## config.mk

```make
export PLATFORM = asap7
export DESIGN_NAME = mem_stage_hs
export DESIGN_NICKNAME = d
export VERILOG_FILES = /design/src/rtl/mem_pkg.sv /design/src/rtl/mem_load_ext.sv /design/src/rtl/mem_stage_hs.sv
export SDC_FILE = /design/constraint.sdc
export NUM_CORES = 1
export LEC_CHECK = 0
export BUFFER_PORTS_ARGS = -buffer_cell BUFx2_ASAP7_75t_R
export CAP_MARGIN = 20
export CORE_MARGIN = 1
export CORE_UTILIZATION = 44
export CORNER = TC
export CTS_CLUSTER_DIAMETER = 30
export DETAILED_ROUTE_END_ITERATION = 12
export PLACE_DENSITY = 0.86
export SLEW_MARGIN = 10
export SYNTH_ARGS = -nofsm -noshare
export SYNTH_HDL_FRONTEND = slang
export SYNTH_HIERARCHICAL = 1
export SYNTH_MINIMUM_KEEP_SIZE = 0
export SYNTH_SLANG_ARGS = --single-unit
```

## constraint.sdc

```tcl
# times in ps, capacitances in fF
create_clock -name clk -period 420 [get_ports clk]
set_input_delay 126 -clock clk [delete_from_list [all_inputs] [get_ports clk]]
set_output_delay 126 -clock clk [all_outputs]
set_load 0.5 [all_outputs]
```

## src/rtl/mem_pkg.sv

```systemverilog
// Shared definitions for the MEM stage: op encodings, exception codes,
// FSM state type and the byte-lane / alignment helpers.
package mem_pkg;

  localparam logic [3:0] OP_NONE = 4'd0;
  localparam logic [3:0] OP_LW   = 4'd1;
  localparam logic [3:0] OP_LH   = 4'd2;
  localparam logic [3:0] OP_LHU  = 4'd3;
  localparam logic [3:0] OP_LB   = 4'd4;
  localparam logic [3:0] OP_LBU  = 4'd5;
  localparam logic [3:0] OP_SW   = 4'd6;
  localparam logic [3:0] OP_SH   = 4'd7;
  localparam logic [3:0] OP_SB   = 4'd8;

  localparam logic [1:0] EXC_NONE = 2'b00;
  localparam logic [1:0] EXC_ADEL = 2'b01;
  localparam logic [1:0] EXC_ADES = 2'b10;

  typedef enum logic [0:0] {
    ST_IDLE = 1'b0,
    ST_BUSY = 1'b1
  } state_e;

  function automatic logic is_load_op(input logic [3:0] op);
    return (op == OP_LW) || (op == OP_LH) || (op == OP_LHU) ||
           (op == OP_LB) || (op == OP_LBU);
  endfunction

  function automatic logic is_store_op(input logic [3:0] op);
    return (op == OP_SW) || (op == OP_SH) || (op == OP_SB);
  endfunction

  function automatic logic is_mem_op(input logic [3:0] op);
    return is_load_op(op) || is_store_op(op);
  endfunction

  // Byte enables for an access of the op's size starting at byte lane 'lane'
  // (up to 8 lanes; narrower buses use the low bits).
  function automatic logic [7:0] lane_mask(input logic [3:0] op, input logic [2:0] lane);
    logic [7:0] base;
    case (op)
      OP_LW, OP_SW:         base = 8'h0F;
      OP_LH, OP_LHU, OP_SH: base = 8'h03;
      OP_LB, OP_LBU, OP_SB: base = 8'h01;
      default:              base = 8'h00;
    endcase
    return base << lane;
  endfunction

  // Words must be 4-byte aligned, halves 2-byte aligned; bytes never fault.
  function automatic logic is_misaligned(input logic [3:0] op, input logic [1:0] addr_lo);
    logic mis;
    case (op)
      OP_LW, OP_SW:         mis = (addr_lo != 2'b00);
      OP_LH, OP_LHU, OP_SH: mis = addr_lo[0];
      default:              mis = 1'b0;
    endcase
    return mis;
  endfunction

endpackage

```

## src/rtl/mem_load_ext.sv

```systemverilog
// Load data path: picks the addressed bytes out of the memory bus word and
// sign- or zero-extends them to 32 bits.
module mem_load_ext
  import mem_pkg::*;
#(
  parameter int DATA_W = 32,
  parameter int LANE_W = $clog2(DATA_W / 8)
) (
  input  logic [3:0]        op,
  input  logic [LANE_W-1:0] lane,
  input  logic [DATA_W-1:0] rdata,
  output logic [31:0]       ext_val
);

  logic [DATA_W-1:0] shifted_s;

  // Align the addressed byte to bit 0, then extend according to the op.
  always_comb begin
    shifted_s = rdata >> {lane, 3'b000};
    case (op)
      OP_LW:   ext_val = shifted_s[31:0];
      OP_LH:   ext_val = {{16{shifted_s[15]}}, shifted_s[15:0]};
      OP_LHU:  ext_val = {16'h0000, shifted_s[15:0]};
      OP_LB:   ext_val = {{24{shifted_s[7]}}, shifted_s[7:0]};
      OP_LBU:  ext_val = {24'h000000, shifted_s[7:0]};
      default: ext_val = 32'h0000_0000;
    endcase
  end

endmodule

```

## src/rtl/mem_stage_hs.sv

```systemverilog
// MEM pipeline stage with a req/ack handshake to variable-latency data
// memory. Holds the pipeline with 'stall' while an access is outstanding,
// flags misaligned accesses and registers the MEM/WB result.
module mem_stage_hs
  import mem_pkg::*;
#(
  parameter int DATA_W  = 32,
  parameter int ADDR_W  = 32,
  parameter int NUM_FWD = 4,
  parameter int REG_W   = 5,
  parameter int SEL_W   = (NUM_FWD > 1) ? $clog2(NUM_FWD) : 1
) (
  input  logic                  clk,
  input  logic                  reset,
  input  logic                  in_valid,
  input  logic [3:0]            in_op,
  input  logic [ADDR_W-1:0]     in_alu,
  input  logic [NUM_FWD*32-1:0] in_fwd_data,
  input  logic [SEL_W-1:0]      in_fwd_sel,
  input  logic [REG_W-1:0]      in_a3,
  input  logic [31:0]           in_pc,
  output logic                  stall,
  output logic                  dm_req,
  output logic                  dm_we,
  output logic [ADDR_W-1:0]     dm_addr,
  output logic [DATA_W/8-1:0]   dm_be,
  output logic [DATA_W-1:0]     dm_wdata,
  input  logic                  dm_ack,
  input  logic [DATA_W-1:0]     dm_rdata,
  output logic                  out_valid,
  output logic [31:0]           out_result,
  output logic [REG_W-1:0]      out_a3,
  output logic [31:0]           out_pc,
  output logic [1:0]            out_exc
);

  localparam int NB     = DATA_W / 8;
  localparam int LANE_W = $clog2(NB);

  state_e             state_q, state_d;
  logic               out_valid_q, out_valid_d;
  logic [31:0]        out_result_q, out_result_d;
  logic [REG_W-1:0]   out_a3_q, out_a3_d;
  logic [31:0]        out_pc_q, out_pc_d;
  logic [1:0]         out_exc_q, out_exc_d;

  logic [LANE_W-1:0]  lane_s;
  logic               mis_s;
  logic               go_s;
  logic [7:0]         be_full_s;
  logic [31:0]        st_word_s;
  logic [31:0]        load_val_s;
  logic [31:0]        fwd_slot_s [NUM_FWD];

  for (genvar g = 0; g < NUM_FWD; g++) begin : g_fwd
    assign fwd_slot_s[g] = in_fwd_data[32*g +: 32];
  end

  mem_load_ext #(
    .DATA_W (DATA_W),
    .LANE_W (LANE_W)
  ) u_load_ext (
    .op      (in_op),
    .lane    (lane_s),
    .rdata   (dm_rdata),
    .ext_val (load_val_s)
  );

  // Decode the incoming instruction: lane, alignment and whether to start an access.
  always_comb begin
    lane_s    = in_alu[LANE_W-1:0];
    mis_s     = is_misaligned(in_op, in_alu[1:0]);
    go_s      = in_valid & is_mem_op(in_op) & ~mis_s;
    be_full_s = lane_mask(in_op, 3'(lane_s));
    st_word_s = fwd_slot_s[in_fwd_sel];
  end

  // Memory bus: request held through BUSY; reset drops it so an abandoned access stays abandoned.
  always_comb begin
    dm_req  = ~reset & ((state_q == ST_BUSY) | go_s);
    dm_we   = dm_req & is_store_op(in_op);
    dm_addr = {in_alu[ADDR_W-1:LANE_W], {LANE_W{1'b0}}};
    stall   = dm_req & ~dm_ack;
    if (dm_req) begin
      dm_be = be_full_s[NB-1:0];
    end else begin
      dm_be = {NB{1'b0}};
    end
    case (in_op)
      OP_SW:   dm_wdata = {(DATA_W/32){st_word_s}};
      OP_SH:   dm_wdata = {(NB/2){st_word_s[15:0]}};
      OP_SB:   dm_wdata = {NB{st_word_s[7:0]}};
      default: dm_wdata = {DATA_W{1'b0}};
    endcase
  end

  // Handshake FSM next state: wait in BUSY until the memory acknowledges.
  always_comb begin
    state_d = state_q;
    case (state_q)
      ST_IDLE: begin
        if (go_s && !dm_ack) begin
          state_d = ST_BUSY;
        end else begin
          state_d = ST_IDLE;
        end
      end
      ST_BUSY: begin
        if (dm_ack) begin
          state_d = ST_IDLE;
        end else begin
          state_d = ST_BUSY;
        end
      end
      default: state_d = ST_IDLE;
    endcase
  end

  // MEM/WB next value: bubble when idle or stalled, otherwise the completed instruction.
  always_comb begin
    out_valid_d  = 1'b0;
    out_result_d = out_result_q;
    out_a3_d     = {REG_W{1'b0}};
    out_pc_d     = out_pc_q;
    out_exc_d    = out_exc_q;
    if (in_valid && !stall) begin
      out_valid_d  = 1'b1;
      out_pc_d     = in_pc;
      out_result_d = 32'(in_alu);
      out_exc_d    = EXC_NONE;
      if (mis_s) begin
        out_exc_d = is_store_op(in_op) ? EXC_ADES : EXC_ADEL;
      end else if (is_load_op(in_op)) begin
        out_result_d = load_val_s;
        out_a3_d     = in_a3;
      end else if (is_store_op(in_op)) begin
        out_a3_d = {REG_W{1'b0}};
      end else begin
        out_a3_d = in_a3;
      end
    end else begin
      out_valid_d = 1'b0;
    end
  end

  // State and MEM/WB registers with synchronous reset.
  always_ff @(posedge clk) begin
    if (reset) begin
      state_q      <= ST_IDLE;
      out_valid_q  <= 1'b0;
      out_result_q <= 32'h0000_0000;
      out_a3_q     <= {REG_W{1'b0}};
      out_pc_q     <= 32'h0000_0000;
      out_exc_q    <= EXC_NONE;
    end else begin
      state_q      <= state_d;
      out_valid_q  <= out_valid_d;
      out_result_q <= out_result_d;
      out_a3_q     <= out_a3_d;
      out_pc_q     <= out_pc_d;
      out_exc_q    <= out_exc_d;
    end
  end

  assign out_valid  = out_valid_q;
  assign out_result = out_result_q;
  assign out_a3     = out_a3_q;
  assign out_pc     = out_pc_q;
  assign out_exc    = out_exc_q;

endmodule
```

# Word-level counts from Yosys, hierarchy flattened
# Memory sizes are Yosys's and may differ from the RTL's.
# Cells that the tools add are included.
# op_classes
reduce_logical	15
addsub	0
shifts	2
eq_ne	8
bitwise_logic	12
magnitude_cmp	1
div_mod_pow	0
mux	17
multipliers	0
# ops
op	n
$pmux W32 S5	1
$mux W32	4
$pmux W32 S3	1
$bmux W32 S2	1
$shr A32 B5 Y32	1
$eq A4 B3 Y1 const B	4
$mux W5	2
$eq A4 B2 Y1 const B	2
$shl A8 B2 Y4	1
$logic_or A1 B1 Y1	7
$reduce_or A3 Y1	2
$and A1 B1 Y1	5
$not A1 Y1	5
$eq A4 B1 Y1 const B	1
$eq A4 B4 Y1 const B	1
$mux W2	2
$mux W4	1
$pmux W1 S2	2
$ge A3 B3 Y1 const B	1
$mux W1	3
$not A2 Y3	1
$logic_and A1 B1 Y1	2
$logic_not A1 Y1	2
$reduce_bool A2 Y1	1
2 further kinds	2
# totals
latchBits	0
out_inout_bits	143
inputBits	239
romBits	64
regBits	73
ramBits	0
wordCells	62
memories	1
# mem_list
memory	depth	word_bits	rd	rd_ports_with_merged_regs	wr	line_no	source
(name not given)	16	4	1	0	0	mem_pkg.sv:41	case (op)

# Longest topological paths before layout
# Gate-level depths: netlist (run 1).
# logic_depth
depth_word	15
ltp_mapped	10
ltp_nobuf	7

# Hierarchy
# Netlist (run 1), hierarchy kept.
# by_module_without_submodules
module	cells_each	instances	seq_area_each_um2	area_per_inst_um2
mem_stage_hs	748	1	21.287	80.992
mem_load_ext	158	1	0.000	15.411

# Worst setup path after synthesis (run 1)
# OpenSTA, ideal clock, no wires.
# synth_path
path_type	input to output
from	input port in_fwd_sel[1]
to	output port dm_wdata[10]
slack_ps	-26.2
required_ps	294.0
cell_stages	8
arrival_time_ps	320.2
path_cell_list	BUFx2 INVx1 BUFx2 BUFx2 AO21x1 OA21x2 NAND2x1 OAI21x1
# synth_between
elab_chain_cells	5
# synth_rtl
item	line_no	source
start, declared	mem_stage_hs.sv:19	input logic [SEL_W-1:0] in_fwd_sel,
$not A2 Y3 (not written as such)	mem_stage_hs.sv:75	st_word_s = fwd_slot_s[in_fwd_sel];
$bmux W32 S2	mem_stage_hs.sv:75	
$mux W32 (not written as such) (2 in series)	mem_stage_hs.sv:75	
$pmux W32 S3	mem_stage_hs.sv:89	case (in_op)
end, declared	mem_stage_hs.sv:27	output logic [DATA_W-1:0] dm_wdata,
# No other way between the ends. The select of a mux whose other input is x is not followed.

# Worst setup path after layout (run 1)
# layout_path
from	input port in_op[2]
to	output port dm_be[2]
# layout_between
elab_chain_cells	11
# layout_rtl
item	line_no	source
start, declared	mem_stage_hs.sv:16	input logic [3:0] in_op,
$eq A4 B1 Y1 / $eq A4 B2 Y1 (equally long branches)	mem_pkg.sv:25, mem_pkg.sv:53	
$logic_or A1 B1 Y1 (3 in series)	mem_pkg.sv:25	return (op == OP_LW) || (op == OP_LH) || (op == OP_LHU) ||
$logic_or A1 B1 Y1	mem_pkg.sv:26	(op == OP_LB) || (op == OP_LBU);
$logic_or A1 B1 Y1	mem_pkg.sv:34	return is_load_op(op) || is_store_op(op);
$and A1 B1 Y1 (2 in series)	mem_stage_hs.sv:73	go_s = in_valid & is_mem_op(in_op) & ~mis_s;
$or A1 B1 Y1	mem_stage_hs.sv:80	dm_req = ~reset & ((state_q == ST_BUSY) | go_s);
$and A1 B1 Y1	mem_stage_hs.sv:80	
$mux W4 (*)	mem_stage_hs.sv:84	if (dm_req) begin
end, declared	mem_stage_hs.sv:26	output logic [DATA_W/8-1:0] dm_be,
# Mark *: on every way between the ends. The rest lies on a longest branch, timed or not.

==> run metrics, run 1 <==
status finished with violations; failing checks setup timing; PortBufs 379; clk root buf BUFx4; R2R Path End out_result[18]$_SDFFE_PP0P_; GRT Total Usage 0.129; multi-input logic area 61.4 um2; top_reg_cell synth DFFHQNx1; initial core utilization 0.449; M3 Wirelength 1.45 mm; RD Place Congestion 0.636; critical path, cell by cell BUFx12f > BUFx6f > INVx3 > OA211x2 > OR3x2 > AND3x1 > OA21x2 > AND2x2 > BUFx3; Wirelength per Cell 2.20 um; # IOs 382; synth warn 33; largest net degree at the start of global routing 44; Die Area 282 um2; Setup crit end kind output port; chip width 16.8 um; hold buffers post-CTS 0; CP max stage delay 36 ps; drc violations 0; Required @ worst endpoint 294 ps; Logic pwr share 0.402; fmax 2190 MHz; FILL cells 1,008; switching share of power 0.311; slew margin rel. 0.555; crit path launch in_op[2]; vias in the first global route 9,249; M2 wire length 942 um; die height 16.8 um; vias 9,652; clk sinks 73; area leader, netlist DFFHQNx1; DPL Wire Length 2.44 mm; max_cap viols 0; CP Max Fanout 8; Final nets 1,535; Post-Syn Instances 906; HP Class flip-flop to flip-flop; final core occ 0.641; FF+latch area 21.3 um2; Cell Rows 54; Post-Route Skew 4.41 ps; grt ovf 0; wire length on M4 532 um; NetSw 0.000215 W; Tmin final 456 ps; #FFs+latches synth 73; first-pass GRT wire length 4.70 mm; synthesized cell area 96.4 um2; main area contributors after synthesis DFFHQNx1 22%, OA211x2 13%, NAND2x1 7.7%, AO21x1 7.1%, INVx1 7.0%; Pint 0.000478 W; Reg power frac 0.334; element type at the critical path start primary input; Max Buffers Root-to-Sink 2; Place WS -51.5 ps; CTS tree built; commonest cells after routing, fill and taps aside 341 x BUFx2, 149 x INVx1, 109 x OA211x2; Vias/cell 6.85; Inserted Diodes 0; CP arrival 330 ps; RSZ-0062 raised after global routing true; Tightest Pin Transition 142 ps; most common cell after layout, fill and taps aside BUFx2; Hold Fails Final Rpt 0; core area 215 um2; Num CTS Buffers 9; slowest CP cell OA21x2; router iterations before antenna repair 4; share of cells above drive strength 1 0.620; Leak 131 nW; Final Max Slew Viols 0; initial DRC count 264; CTS H-tree lvls 3; RR Startpoint state_q$_SDFF_PP0_; reg2reg path depth 6; Avg Cell Area, Syn 0.106 um2; Setup Viol. Count Final 34; Layout area overhead 42.9%; final period utilization 1.09; CTS clk-pin slew, worst paths 27 ps; pwr/cell area 5030 mW/mm2; post-synthesis sequential area ratio 0.221; R2R Setup Slk 164 ps; Antenna Nets Post-Route 0; Final WS setup -36.3 ps; latest clock arrival within the worst-skew pair 64 ps; Synth async-reset ratio 0; Clock power frac 0.264; worst vdd ir 2.21 mV; crit path to dm_be[2]; Routed WL 3.11 mm; area share of the largest cell type after synthesis 0.221; Worst Setup Path Type primary input to output port; Synth cell types 35
## worst min path at each step
stage / from / to / cells past startpoint
finish: out_result[12]$_SDFFE_PP0P_ / out_result[12]$_SDFFE_PP0P_ / 1
global route: out_result[14]$_SDFFE_PP0P_ / out_result[14]$_SDFFE_PP0P_ / 1
CTS: out_result[14]$_SDFFE_PP0P_ / out_result[14]$_SDFFE_PP0P_ / 1
detailed placement: out_result[29]$_SDFFE_PP0P_ / out_result[29]$_SDFFE_PP0P_ / 1
global placement: out_result[30]$_SDFFE_PP0P_ / out_result[30]$_SDFFE_PP0P_ / 1
floorplan: out_result[0]$_SDFFE_PP0P_ / out_result[0]$_SDFFE_PP0P_ / 1
## repair_timing
item	CTS	global route
endpoints found under the hold margin	0	0
pin swaps	27	18
setup buffers	9	3
endpoints found under the setup margin	39	37
resized for setup	116	14
gates cloned	12	0
## worst max-delay path: cells and delay by family
family	cells	cell delay, ps
AO/OA/AOI/OAI	2	67
buffers and inverters	4	52
AND/OR/NAND/NOR	3	82
## area by class of cell
class / count / share of cell area
timing repair buffer: 481 / 0.306
inverter: 156 / 0.0505
multi-input combinational: 573 / 0.446
sequential: 73 / 0.155
tap: 108 / 0.0229
clock buffer: 11 / 0.0130
clock inverter: 5 / 0.00709
tie: 2 / 0.000635
## per-layer routing
layer / global-route usage / up-vias / part of all wire
M2: 0.246 / 4866 / 0.30
M6: 0 / 0 / 0
M3: 0.255 / 845 / 0.47
M7: 0 / - / 0
M1: - / 3766 / -
M5: 0.0508 / 0 / 0.058
M4: 0.0802 / 175 / 0.17
## power groups by stage
stage | Clock [W] | Combinational, W | Sequential (W)
floorplan | 0 | 0.000164 | 0.000239
global placement | 0 | 0.000252 | 0.000239
detailed placement | 0 | 0.000254 | 0.000240
CTS | 0.000185 | 0.000275 | 0.000231
global route | 0.000191 | 0.000290 | 0.000232
finish | 0.000183 | 0.000279 | 0.000231
## synthesized netlist by cell type, types with 4 or more instances
| cell type | instances |
|---|---|
| AOI211x1 | 32 |
| NAND2x1 | 85 |
| OR2x2 | 61 |
| OAI21x1 | 24 |
| OA21x2 | 22 |
| DFFHQNx1 | 73 |
| OA33x2 | 8 |
| BUFx3 | 5 |
| OR3x1 | 24 |
| AO22x1 | 8 |
| AO21x1 | 78 |
| AND3x1 | 6 |
| OA211x2 | 109 |
| BUFx2 | 84 |
| BUFx6f | 9 |
| BUFx4f | 4 |
| NOR2x1 | 7 |
| NAND3x1 | 8 |
| INVx1 | 154 |
| AND2x2 | 76 |
| AOI21x1 | 8 |
## metrics by stage
step,power (W),cells,area (um2),hold WS [ps],TNS (ps)
2_1_floorplan,0.000402,907,97.3,56.4,-79.6
3_3_place_gp,0.000491,1370,127,58.2,-1424
3_5_place_dp,0.000494,1370,127,58.0,-1536
4_1_cts,0.000691,1407,137,58.3,-473
5_1_grt,0.000713,1409,138,59.1,-700
6_report,0.000693,1409,138,58.0,-583
## cells by family after synthesis
kind of cell	synth area share
buf+inv	0.163
simple gates	0.260
compound gates	0.354
other cells	0.000454
xor+xnor	0.00166
flops	0.221
## sequential cells by signal (all words and copies together), names as in the netlist
name,count
state_q,1
out_exc,2
out_valid,1
out_pc,32
out_result,32
out_a3,5
No activity file was read; power rests on OpenSTA's default activity.
==> run 2, diff against run 1 <==
Settings changed: BUFFER_PORTS_ARGS -buffer_cell BUFx2_ASAP7_75t_R to -buffer_cell BUFx4_ASAP7_75t_R, CAP_MARGIN 20 to 10, CORE_ASPECT_RATIO set to 0.9.
==> run 2 against run 1 <==
The run still ends with setup timing unresolved. Worst setup slack gained 5.1 ps. Non-clock buffer count shrank 7. Die area is essentially flat. Via count shrank 1.6%. Combinational power grew 13%. Clock power is essentially flat. Sequential share of layout area shrank 1.1 points. Clock skew shrank 1.2 ps. Cell area grew 7.6%. Total power grew 5.9%. Worst hold slack gained 0.19 ps. Clock-buffer cell count grew 4. Largest power group unchanged. Highest routed layer unchanged.
==> run metrics, run 2 (synthesis gave the netlist of run 1 again) <==
initial core utilization 0.450; Cell Rows 51; GRT Total Usage 0.132; share of cells above drive strength 1 0.615; largest net degree at the start of global routing 36; element type at the critical path start primary input; vias in the first global route 9,318; Final Max Slew Viols 0; Reg power frac 0.315; Tightest Pin Transition 134 ps; Tmin final 451 ps; Wirelength per Cell 2.28 um; latest clock arrival within the worst-skew pair 62 ps; die height 16.0 um; Worst Setup Path Type primary input to output port; placed cells 1,360; CP most frequent cell AND3x1; failing checks setup timing; first-pass GRT wire length 4.77 mm; Worst path depth 8; Vias/cell 6.80; RD Place Congestion 0.590; Antenna Nets Post-Route 0; switching share of power 0.274; fin cells 1,396; CTS clk-pin slew, worst paths 24 ps; CP Buf/Inv Count 3; Inserted Diodes 0; worst vdd ir 3.28 mV; commonest cells after routing, fill and taps aside 343 x BUFx4, 149 x INVx1, 109 x OA211x2; CP Max Fanout 8; Leak 154 nW; FF+latch area 21.3 um2; Final WS setup -31.2 ps; HP Class flip-flop to flip-flop; final period utilization 1.07; CTS H-tree lvls 3; PortBufs 379; status finished with violations; drc violations 0; Post-Route Skew 3.18 ps; core area 214 um2; max_cap viols 0; slew margin rel. 0.580; clk root buf BUFx4; chip width 17.6 um; CP arrival 325 ps; Required @ worst endpoint 294 ps; Pint 0.000533 W; Final nets 1,528; Hold Fails Final Rpt 0; NetSw 0.000201 W; Layout area overhead 53.8%; Die Area 282 um2; CTS tree built; Clock power frac 0.254; reg2reg path depth 7; hold depth 1; # IOs 382; grt ovf 0; Max Buffers Root-to-Sink 2; clk sinks 73; hold buffers post-CTS 0; Setup Viol. Count Final 39; DPL Wire Length 2.49 mm; hold slack 58.2 ps; Routed WL 3.18 mm; Logic pwr share 0.431; FILL cells 1,006; critical path, cell by cell BUFx12f > OR3x2 > XNOR2x2 > INVx2 > AND3x1 > OA21x2 > AND3x1 > BUFx4f; Top delay family on crit path simple AND/OR/NAND/NOR gates; multi-input logic area 61.8 um2; pwr/cell area 4950 mW/mm2; Num CTS Buffers 9; vias 9,494; CP max stage delay 37 ps; initial DRC count 340; final core occ 0.692; most common cell after layout, fill and taps aside BUFx4; router iterations before antenna repair 4; RSZ-0062 raised after global routing true; fmax 2220 MHz; Setup crit end kind output port; slowest CP cell OR3x2
-- run 2: cell count changes in the layout (fill, tap and decap cells not counted), sizes merged --
cell     change
BUF          -3
CKINVDC      -2
INV          -2
-- run 2: per-layer routing --
metal  vias to the layer above  track usage  wire (um)
M1                        3752            -          -
M2                        4767        0.257        935
M3                         785        0.250       1430
M4                         190       0.0914        604
M5                           0       0.0551        209
M6                           0            0          0
M7                           -            0          0
-- run 2: path summary, 6_finish.rpt --
check	end	from	slack (ps)
max	dm_be[0]	in_op[1]	-31
min	out_result[17]$_SDFFE_PP0P_	out_result[17]$_SDFFE_PP0P_	58
max reg2reg	out_result[10]$_SDFFE_PP0P_	state_q$_SDFF_PP0_	162
min reg2reg	out_result[17]$_SDFFE_PP0P_	out_result[17]$_SDFFE_PP0P_	58
-- run 2: cell type report --
type | instances | area share
tie cells | 2 | 0.000590
multi-input cells | 573 | 0.417
inverters | 156 | 0.0476
well taps | 102 | 0.0201
clock inverters | 1 | 0.000492
repair buffers | 474 | 0.354
flip-flops and latches | 73 | 0.144
clock buffers | 15 | 0.0161
-- run 2: metrics by stage --
stage               setup WS (ps)  cell area, um2  total power, W  setup TNS [ps]
global route                -36.0             148        0.000755            -911
finish                      -31.2             148        0.000734            -725
floorplan                   -15.8            97.3        0.000402           -79.6
detailed placement          -49.4             138        0.000532           -1553
global placement            -48.4             138        0.000529           -1491
CTS                         -30.1             147        0.000730            -421
-- run 2: power groups by stage --
stage	Combinational, W	Clock [W]	Sequential, W
floorplan	0.000164	0	0.000239
global placement	0.000290	0	0.000239
detailed placement	0.000292	0	0.000240
CTS	0.000311	0.000188	0.000232
global route	0.000329	0.000194	0.000232
finish	0.000316	0.000186	0.000232
-- run 2: timing repair --
item                       4_1_cts  5_1_grt
gates cloned                     8        0
resized for setup              122       22
setup endpoints to repair       39       39
setup buffers                    4        8
pin swaps                       53       37
==> run 3, diff against run 2 <==
Settings changed: ABC_AREA set to 0, CAP_MARGIN 10 to 20, CORE_UTILIZATION 44 to 43, SYNTH_HIERARCHICAL 1 to not set, SYNTH_MINIMUM_KEEP_SIZE 0 to not set.
==> run 3 against run 2 <==
The flow still finishes with violations (setup timing). Maximum frequency grew 0.70%. Register-to-register slack gained 9 ps. Critical path depth shrank 1. Global-route usage grew 0.40 points. Critical endpoint unchanged. Largest cell class unchanged. Largest power group unchanged.
==> run metrics, run 3 <==
synthesized cell area 88.4 um2; Setup Viol. Count Final 39; Tightest Pin Transition 178 ps; vias in the first global route 8,651; RR Startpoint state_q$_SDFF_PP0_; Worst Hold Path EP out_result[22]$_SDFFE_PP0P_; DPL Wire Length 2.43 mm; share of cells above drive strength 1 0.644; Wirelength per Cell 2.39 um; main area contributors after synthesis DFFHQNx1 24%, OA211x2 12%, AO21x1 11%, AND2x2 9.7%, BUFx2 7.3%; Routed WL 3.10 mm; slowest CP cell OR3x1; commonest cells after routing, fill and taps aside 344 x BUFx4, 106 x AO21x1, 92 x INVx1; post-synthesis sequential area ratio 0.241; PortBufs 379; RSZ-0062 raised after global routing true; NetSw 0.000206 W; HP Class flip-flop to flip-flop; Tmin final 448 ps; GRT Total Usage 0.136; #FFs+latches synth 73; switching share of power 0.280; hold buffers post-CTS 0; Antenna Nets Post-Route 0; Pint 0.000529 W; router iterations before antenna repair 6; Top delay family on crit path simple AND/OR/NAND/NOR gates; max_cap viols 0; slew margin rel. 0.444; hold slack 66.2 ps; Post-Route Skew 4.70 ps; Worst Setup Path Type primary input to output port; CP Buf/Inv Count 2; Post-Syn Instances 828; top post-synthesis cells by count 109 x AO21x1, 98 x AND2x2, 97 x INVx1, 90 x OA211x2, 88 x BUFx2; Inserted Diodes 0; die height 15.6 um; clk root buf BUFx4; Leak 147 nW; CTS H-tree lvls 3; HP Start out_result[22]$_SDFFE_PP0P_; final period utilization 1.07; worst vdd ir 2.54 mV; chip width 17.1 um; Required @ worst endpoint 294 ps; CTS clk-pin slew, worst paths 29 ps; top_reg_cell synth DFFHQNx1; Clock power frac 0.285; Synth async-reset ratio 0; R2R Setup Slk 171 ps; Place WS -58.7 ps; Logic pwr share 0.403; first-pass GRT wire length 4.62 mm; CP arrival 322 ps; clk sinks 73; element type at the critical path start primary input; Reg power frac 0.312; Avg Cell Area, Syn 0.107 um2; pwr/cell area 5320 mW/mm2; count leader, synth AO21x1; Final Max Slew Viols 0; Die Area 267 um2; CTS tree built; design area 138 um2; final core occ 0.680; most common cell after layout, fill and taps aside BUFx4; RD Place Congestion 0.584; CP Max Fanout 8; largest net degree at the start of global routing 79; reg2reg path depth 6; core area 203 um2; CP max stage delay 34 ps; area leader, netlist DFFHQNx1; FILL cells 1,025; hold depth 2; Final WS setup -28.1 ps; Vias/cell 6.99; Layout area overhead 56.5%; Pwr Total 0.000736 W; Post-DP Area 128 um2; # IOs 382; status finished with violations; drc violations 0; failing checks setup timing; initial core utilization 0.434; synth warn 1; Hold Fails Final Rpt 0; critical path, cell by cell BUFx12f > OR3x1 > XNOR2x2 > OA211x2 > OA21x2 > AND3x1 > BUFx4f; Final nets 1,432; initial DRC count 158; vias 9,067; grt ovf 0; Synth cell types 34; Max Buffers Root-to-Sink 2; R2R Path End out_pc[16]$_SDFFE_PP0P_; Setup crit end kind output port; latest clock arrival within the worst-skew pair 67 ps; area share of the largest cell type after synthesis 0.241; Cell Rows 50; Num CTS Buffers 9; fmax 2230 MHz
==> run 3: changes by cell type after synthesis, sizes merged, moves of 7 or more <==
cell,delta
OA22,+7
AOI211,-31
AND3,+9
OA33,-8
NOR2,+21
AO32,+15
INV,-58
NAND2,-52
AO221,+7
NAND3,-7
OA211,-19
AO21,+31
OR3,-20
AND2,+23
==> run 3: logic make-up after synthesis <==
logic type,synth area share
other cells,0.000495
flops,0.241
buf+inv,0.140
xor+xnor,0.00182
compound gates,0.352
simple gates,0.264
==> run 3: cell type report <==
class	count	area, um2	share of cell area
tap	100	2.92	0.0211
sequential	73	21.3	0.154
tie	2	0.0875	0.000633
inverter	98	4.56	0.0330
multi-input combinational	556	56.6	0.410
clock buffer	12	2.23	0.0161
clock inverter	4	0.933	0.00675
timing repair buffer	453	49.6	0.359
==> run 3: worst reg2reg max path, stage by stage, from the launching register on <==
cell and delay [ps]:
DFFHQNx1 58, OR3x1 33, NAND3x1 25, AO21x2 31
BUFx3 34, OR2x2 29, OA211x2 26
==> run 3: power by group through the flow <==
stage	sequential (W)	clock [W]	combinational [W]
after floorplan	0.000237	0	0.000154
after global placement	0.000238	0	0.000272
after detailed placement	0.000238	0	0.000274
after CTS	0.000229	0.000211	0.000295
after global routing	0.000230	0.000218	0.000307
final	0.000229	0.000210	0.000297
==> run 3: worst max path at each step <==
stage          startpoint      endpoint  depth (start not counted)
5_1_grt          in_op[1]      dm_be[0]                          8
4_1_cts          in_op[1]         stall                          7
6_report         in_op[2]      dm_be[0]                          7
3_3_place_gp     in_op[3]  dm_wdata[30]                          8
2_1_floorplan    in_op[2]      dm_be[3]                          8
3_5_place_dp     in_op[3]  dm_wdata[30]                          8
==> run 3: stage by stage <==
step / setup TNS (ps) / instances
3_3_place_gp: -1651 / 1257
2_1_floorplan: -129 / 829
4_1_cts: -405 / 1295
6_report: -504 / 1298
5_1_grt: -646 / 1298
3_5_place_dp: -1720 / 1257
==> run 3: timing repair <==
| item | 4_1_cts | 5_1_grt |
|---|---|---|
| setup buffers | 10 | 3 |
| endpoints found under the setup margin | 39 | 39 |
| resized for setup | 134 | 6 |
| cloned | 12 | 0 |
| pin swaps | 52 | 18 |
==> run 3: layer usage <==
metal | vias up | wire (um) | GRT usage
M7 | - | 0 | 0
M6 | 2 | 0 | 0
M5 | 8 | 303 | 0.0762
M4 | 246 | 490 | 0.0805
M3 | 786 | 1320 | 0.245
M2 | 4512 | 991 | 0.274
M1 | 3513 | - | -
